===== config.mk =====
export PLATFORM = ihp-sg13g2
export DESIGN_NAME = regfile_mp
export DESIGN_NICKNAME = d
export VERILOG_FILES = /design/src/rtl/regfile_mp.sv
export SDC_FILE = /design/constraint.sdc
export NUM_CORES = 1
export LEC_CHECK = 0
export BUFFER_PORTS_ARGS = -buffer_cell sg13g2_buf_2
export CAP_MARGIN = 10
export CORE_MARGIN = 22
export CORE_UTILIZATION = 60
export CTS_BUF_LIST = sg13g2_buf_16
export DETAILED_ROUTE_END_ITERATION = 10
export PLACE_DENSITY = 0.81
export REMOVE_ABC_BUFFERS = 1
export SLEW_MARGIN = 20
export SYNTH_ARGS = -nofsm -noshare
export SYNTH_HDL_FRONTEND = slang
export SYNTH_SLANG_ARGS = --single-unit

===== constraint.sdc =====
create_clock -name Clk -period 3.1 [get_ports Clk]
set_input_delay 0.62 -clock Clk [delete_from_list [all_inputs] [get_ports Clk]]
set_output_delay 0.62 -clock Clk [all_outputs]
set_load 0.005 [all_outputs]

===== src/rtl/regfile_mp.sv =====
// Parametrised register file with combinational multi-port reads, write-to-read
// bypass, per-register busy scoreboard and a sequential clear engine.
module regfile_mp #(
    parameter int W        = 8,
    parameter int DEPTH    = 8,
    parameter int AW       = $clog2(DEPTH),
    parameter int NRD      = 2,
    parameter int ZERO_REG = 0,
    parameter int BYPASS   = 1
) (
    input  logic              Clk,
    input  logic              Reset,
    input  logic              WriteEn,
    input  logic [AW-1:0]     Waddr,
    input  logic [W-1:0]      DataIn,
    input  logic [NRD*AW-1:0] Raddr,
    output logic [NRD*W-1:0]  DataOut,
    input  logic              ReserveEn,
    input  logic [AW-1:0]     ReserveAddr,
    output logic [DEPTH-1:0]  Busy,
    input  logic              ClearReq,
    output logic              Ready,
    output logic [W-1:0]      RegLo,
    output logic [W-1:0]      RegHi
);

    typedef enum logic {IDLE = 1'b0, CLEAR = 1'b1} state_t;

    localparam logic [AW-1:0] LAST = AW'(DEPTH - 1);

    state_t        state;
    state_t        next_state;
    logic [AW-1:0] count;
    logic [W-1:0]  mem [DEPTH];
    logic          write_ok;
    logic          reserve_ok;
    logic          waddr_zero;
    logic          raddr_zero;

    // Register 0 is only special when the hardwired-zero option is enabled.
    assign waddr_zero = (ZERO_REG != 0) && (Waddr == '0);
    assign raddr_zero = (ZERO_REG != 0) && (ReserveAddr == '0);
    assign write_ok   = WriteEn && Ready && !waddr_zero;
    assign reserve_ok = ReserveEn && Ready && !raddr_zero;

    always_ff @(posedge Clk or negedge Reset) begin
        if (!Reset) begin
            state <= IDLE;
        end else begin
            state <= next_state;
        end
    end

    always_comb begin
        next_state = state;
        case (state)
            IDLE:  if (ClearReq) next_state = CLEAR;
            CLEAR: if (count == LAST) next_state = IDLE;
        endcase
    end

    always_comb begin
        Ready = (state == IDLE);
    end

    // Sweep pointer: parked at 0 while idle, so the first CLEAR cycle hits register 0.
    always_ff @(posedge Clk or negedge Reset) begin
        if (!Reset) begin
            count <= '0;
        end else if (state == IDLE) begin
            count <= '0;
        end else if (count != LAST) begin
            count <= count + 1'b1;
        end
    end

    always_ff @(posedge Clk or negedge Reset) begin
        if (!Reset) begin
            for (int i = 0; i < DEPTH; i++) begin
                mem[i] <= '0;
            end
        end else if (state == CLEAR) begin
            mem[count] <= '0;
        end else if (write_ok) begin
            mem[Waddr] <= DataIn;
        end
    end

    // Reserve is applied after the write so a same-cycle reservation wins.
    always_ff @(posedge Clk or negedge Reset) begin
        if (!Reset) begin
            Busy <= '0;
        end else if (state == CLEAR) begin
            Busy[count] <= 1'b0;
        end else begin
            if (write_ok) begin
                Busy[Waddr] <= 1'b0;
            end
            if (reserve_ok) begin
                Busy[ReserveAddr] <= 1'b1;
            end
        end
    end

    for (genvar i = 0; i < NRD; i++) begin : g_rd
        logic [AW-1:0] ra;
        logic [W-1:0]  rd;

        assign ra = Raddr[i*AW +: AW];

        always_comb begin
            rd = mem[ra];
            if ((BYPASS != 0) && WriteEn && Ready && (ra == Waddr)) begin
                rd = DataIn;
            end
            if ((ZERO_REG != 0) && (ra == '0)) begin
                rd = '0;
            end
        end

        assign DataOut[i*W +: W] = rd;
    end

    assign RegLo = (ZERO_REG != 0) ? '0 : mem[0];
    assign RegHi = mem[DEPTH-1];

endmodule


==> impl_metrics.yaml <==
finish:
  num-fill-cells: 602
  antennaDiodeCount: 0
  final_nets: 536
  area_growth_pct: 13.1
  seq_area_mm2: 0.00372
  final_common_cell: "nor2_1"
  layout_common_cells: "nor2_1, dfrbpq_1, buf_2"
  drive_gt1_share_pct: 18.9
  multi_input_area_mm2: 0.00388
floorplan:
  fp.coreArea_mm2: 0.0133
  rows: 30
  start_util_pct: 62.1
  dieArea_mm2: 0.0260
  io_pins: 66
  die_w_um: 161
  die_y_um: 161
  num_tap_cells: 0
route:
  route.metal4.wl_um: 534
  vias: 3514
  wire_per_inst_um: 32.8
  drt_wl_total_mm: 16.8
  dr_wl_metal3_mm: 7.56
  detail_route.iter0.violations: 187
  ant_nets: 0
  first_pass_iters: 4
  route.detailed.drc: 0
  viasPerCell: 6.85
  metal2_length_mm: 8.73
global_route:
  grt_pass1_wl_mm: 25.7
  metal2_usage_pct: 22.4
  grt_overflow: 0
  top_usage_layer: "Metal2"
  antenna_found_initial: 0
  grt_max_degree: 17
  grt_usage_pct: 8.84
  use_metal4_pct: 0
  gr-usage-metal3_pct: 13.9
  grt_pass1_vias: 3573
synthesis:
  synth_area_per_cell_um2: 19.0
  ys_types: 28
  ys_warn_count: 1
  synthCells: 433
  synth-seq-cells: 76
  syn_area_mm2: 0.00825
  synth_seq_area_share_pct: 45.1
run_status:
  status: "finished with violations"
  violations: "max-fanout violations"
power:
  p_int_w: 0.00303
  powerDensity_mw_per_mm2: 417
  clockPowerShare_pct: 28.7
  ir_drop_uv: 3680
  p_leak_nw: 311
  swShare_pct: 22.1
  p_comb_share_pct: 21.0
  p_switching_w: 0.000862
  p_seq_share_pct: 50.3
critical_path:
  path_class: "input port to output port"
  cp_data_arrival_time_ns: 1.80
  cp_data_required_time_ns: 2.48
  crit_path_end_kind: "output port"
  critPathLaunchType: "input port"
  cp_max_fo: 8
cts:
  cts.hold.buffers_added: 0
  cts_buffers: 17
  cts_root_buffer: "buf_16"
  cts_num_sinks: 76
  clockBufferDepth: 2
  insertion_delay_ns: 0.21
  postCtsSetupRepairBufs: 0
  post_cts_resized: 0
  h-tree-depth: 4
  clk_pin_slew_ns: 0.02
  cts_tree: "built"
sta:
  fanout_violations: 1
  fin_crit_ns: 2.42
  skew_ns: 0.00626
  slew_violations: 0
  rsz0062_at_grt: "false"
  fin_crit_sh_pct: 78.0
  setup_viol: 0
  setup_ws_ns: 0.683
  max_freq_mhz: 414
  slew_headroom_pct: 78.1
  worst_slew_pin_slew_ns: 0.548
  finalHoldViolations: 0
  finalSetupTns_ns: 0
placed_design:
  dp_slack_ns: 0.716
  finalWeightedCongestion: 0.575
  place.detailed.hpwl_mm: 13.0
  port_buffers: 65
flow_run:
  drv_cap: 0
min_path:
  hold_path_class: "register to register"
[state kept, by name, summed over array words and instances, names as in the netlist]
signal and flops:
RegHi 8, RegLo 8, state 1, count 3
mem 48, Busy 8
[cell type report]
cell class                 count  area share (%)
clock buffer                  17            8.27
sequential                    76            39.9
timing repair buffer         111            9.90
inverter                       2           0.117
clock inverter                 4           0.233
multi-input combinational    303            41.6
[worst paths after layout]
| path | cells past startpoint | endpoint | slack (ns) | from |
|---|---|---|---|---|
| worst max register to register | 5 | RegLo[7] | 1.77 | state |
| max in group asynchronous | 4 | RegHi[1] | 1.65 | Reset |
| min in group asynchronous | 1 | Busy[7] | 0.65 | Reset |
| worst min-delay path | 2 | Busy[7] | 0.30 | Busy[7] |
| worst min register to register | 2 | Busy[7] | 0.30 | Busy[7] |
| worst max-delay path | 7 | DataOut[8] | 0.68 | Raddr[3] |
[power groups by stage]
stage	sequential [W]	combinational, W	clock [W]
after global routing	0.00199	0.000878	0.00116
after global placement	0.00195	0.000796	0
after CTS	0.00196	0.000820	0.00113
final	0.00196	0.000816	0.00112
after floorplan	0.00190	0.000487	0
after detailed placement	0.00197	0.000814	0
[cell families (layout without fill, tap and decap cells)]
group                  Yosys count  after routing  synth area share (%)
AND/OR/NAND/NOR                151            151                  15.0
multiplexers                    39             39                  16.3
AO/OA/AOI/OAI                  107            107                  14.6
XOR/XNOR                         6              6                  1.06
buffers and inverters           54            134                  7.83
flip-flops                      76             76                  45.1
[synthesized netlist by cell type, drive strengths merged]
library cell / instances / area, um^2
nor3: 2 / 18.1
nand4: 3 / 32.7
and2: 1 / 9.07
and4: 2 / 29.0
dfrbpq: 76 / 3720
inv: 2 / 10.9
nand2b: 6 / 54.4
o21ai: 9 / 81.6
a21o: 63 / 800
a21oi: 35 / 323
mux4: 32 / 1220
nand2: 26 / 221
mux2: 7 / 129
nor2: 82 / 599
nor2b: 23 / 220
xnor2: 6 / 87.1
or2: 2 / 18.1
nand3: 4 / 36.3
buf: 52 / 635
[worst max-delay path, cell delays in order]
cell	delay (ns)
buf_2	0.12
buf_1	0.36
mux4_1	0.32
nor2b_1	0.08
a21oi_1	0.09
a21oi_1	0.10
buf_2	0.10
[layer usage]
metal | up-vias | share of wire, %
Metal1 | 1751 | -
Metal2 | 1673 | 52
Metal3 | 90 | 45
Metal4 | 0 | 3.2
Metal5 | - | 0
[metrics by stage]
stage | cells | total power, W | cell area (um^2) | util, % | hold slack (ns)
5_1_grt | 513 | 0.00403 | 9330 | 70.2 | 0.320
3_3_place_gp | 492 | 0.00275 | 8530 | 64.3 | 0.279
4_1_cts | 513 | 0.00390 | 9330 | 70.2 | 0.302
3_5_place_dp | 492 | 0.00278 | 8530 | 64.3 | 0.297
6_report | 513 | 0.00389 | 9330 | 70.2 | 0.303
2_1_floorplan | 381 | 0.00239 | 7610 | - | 0.270
(Power assumes the default switching activity.)
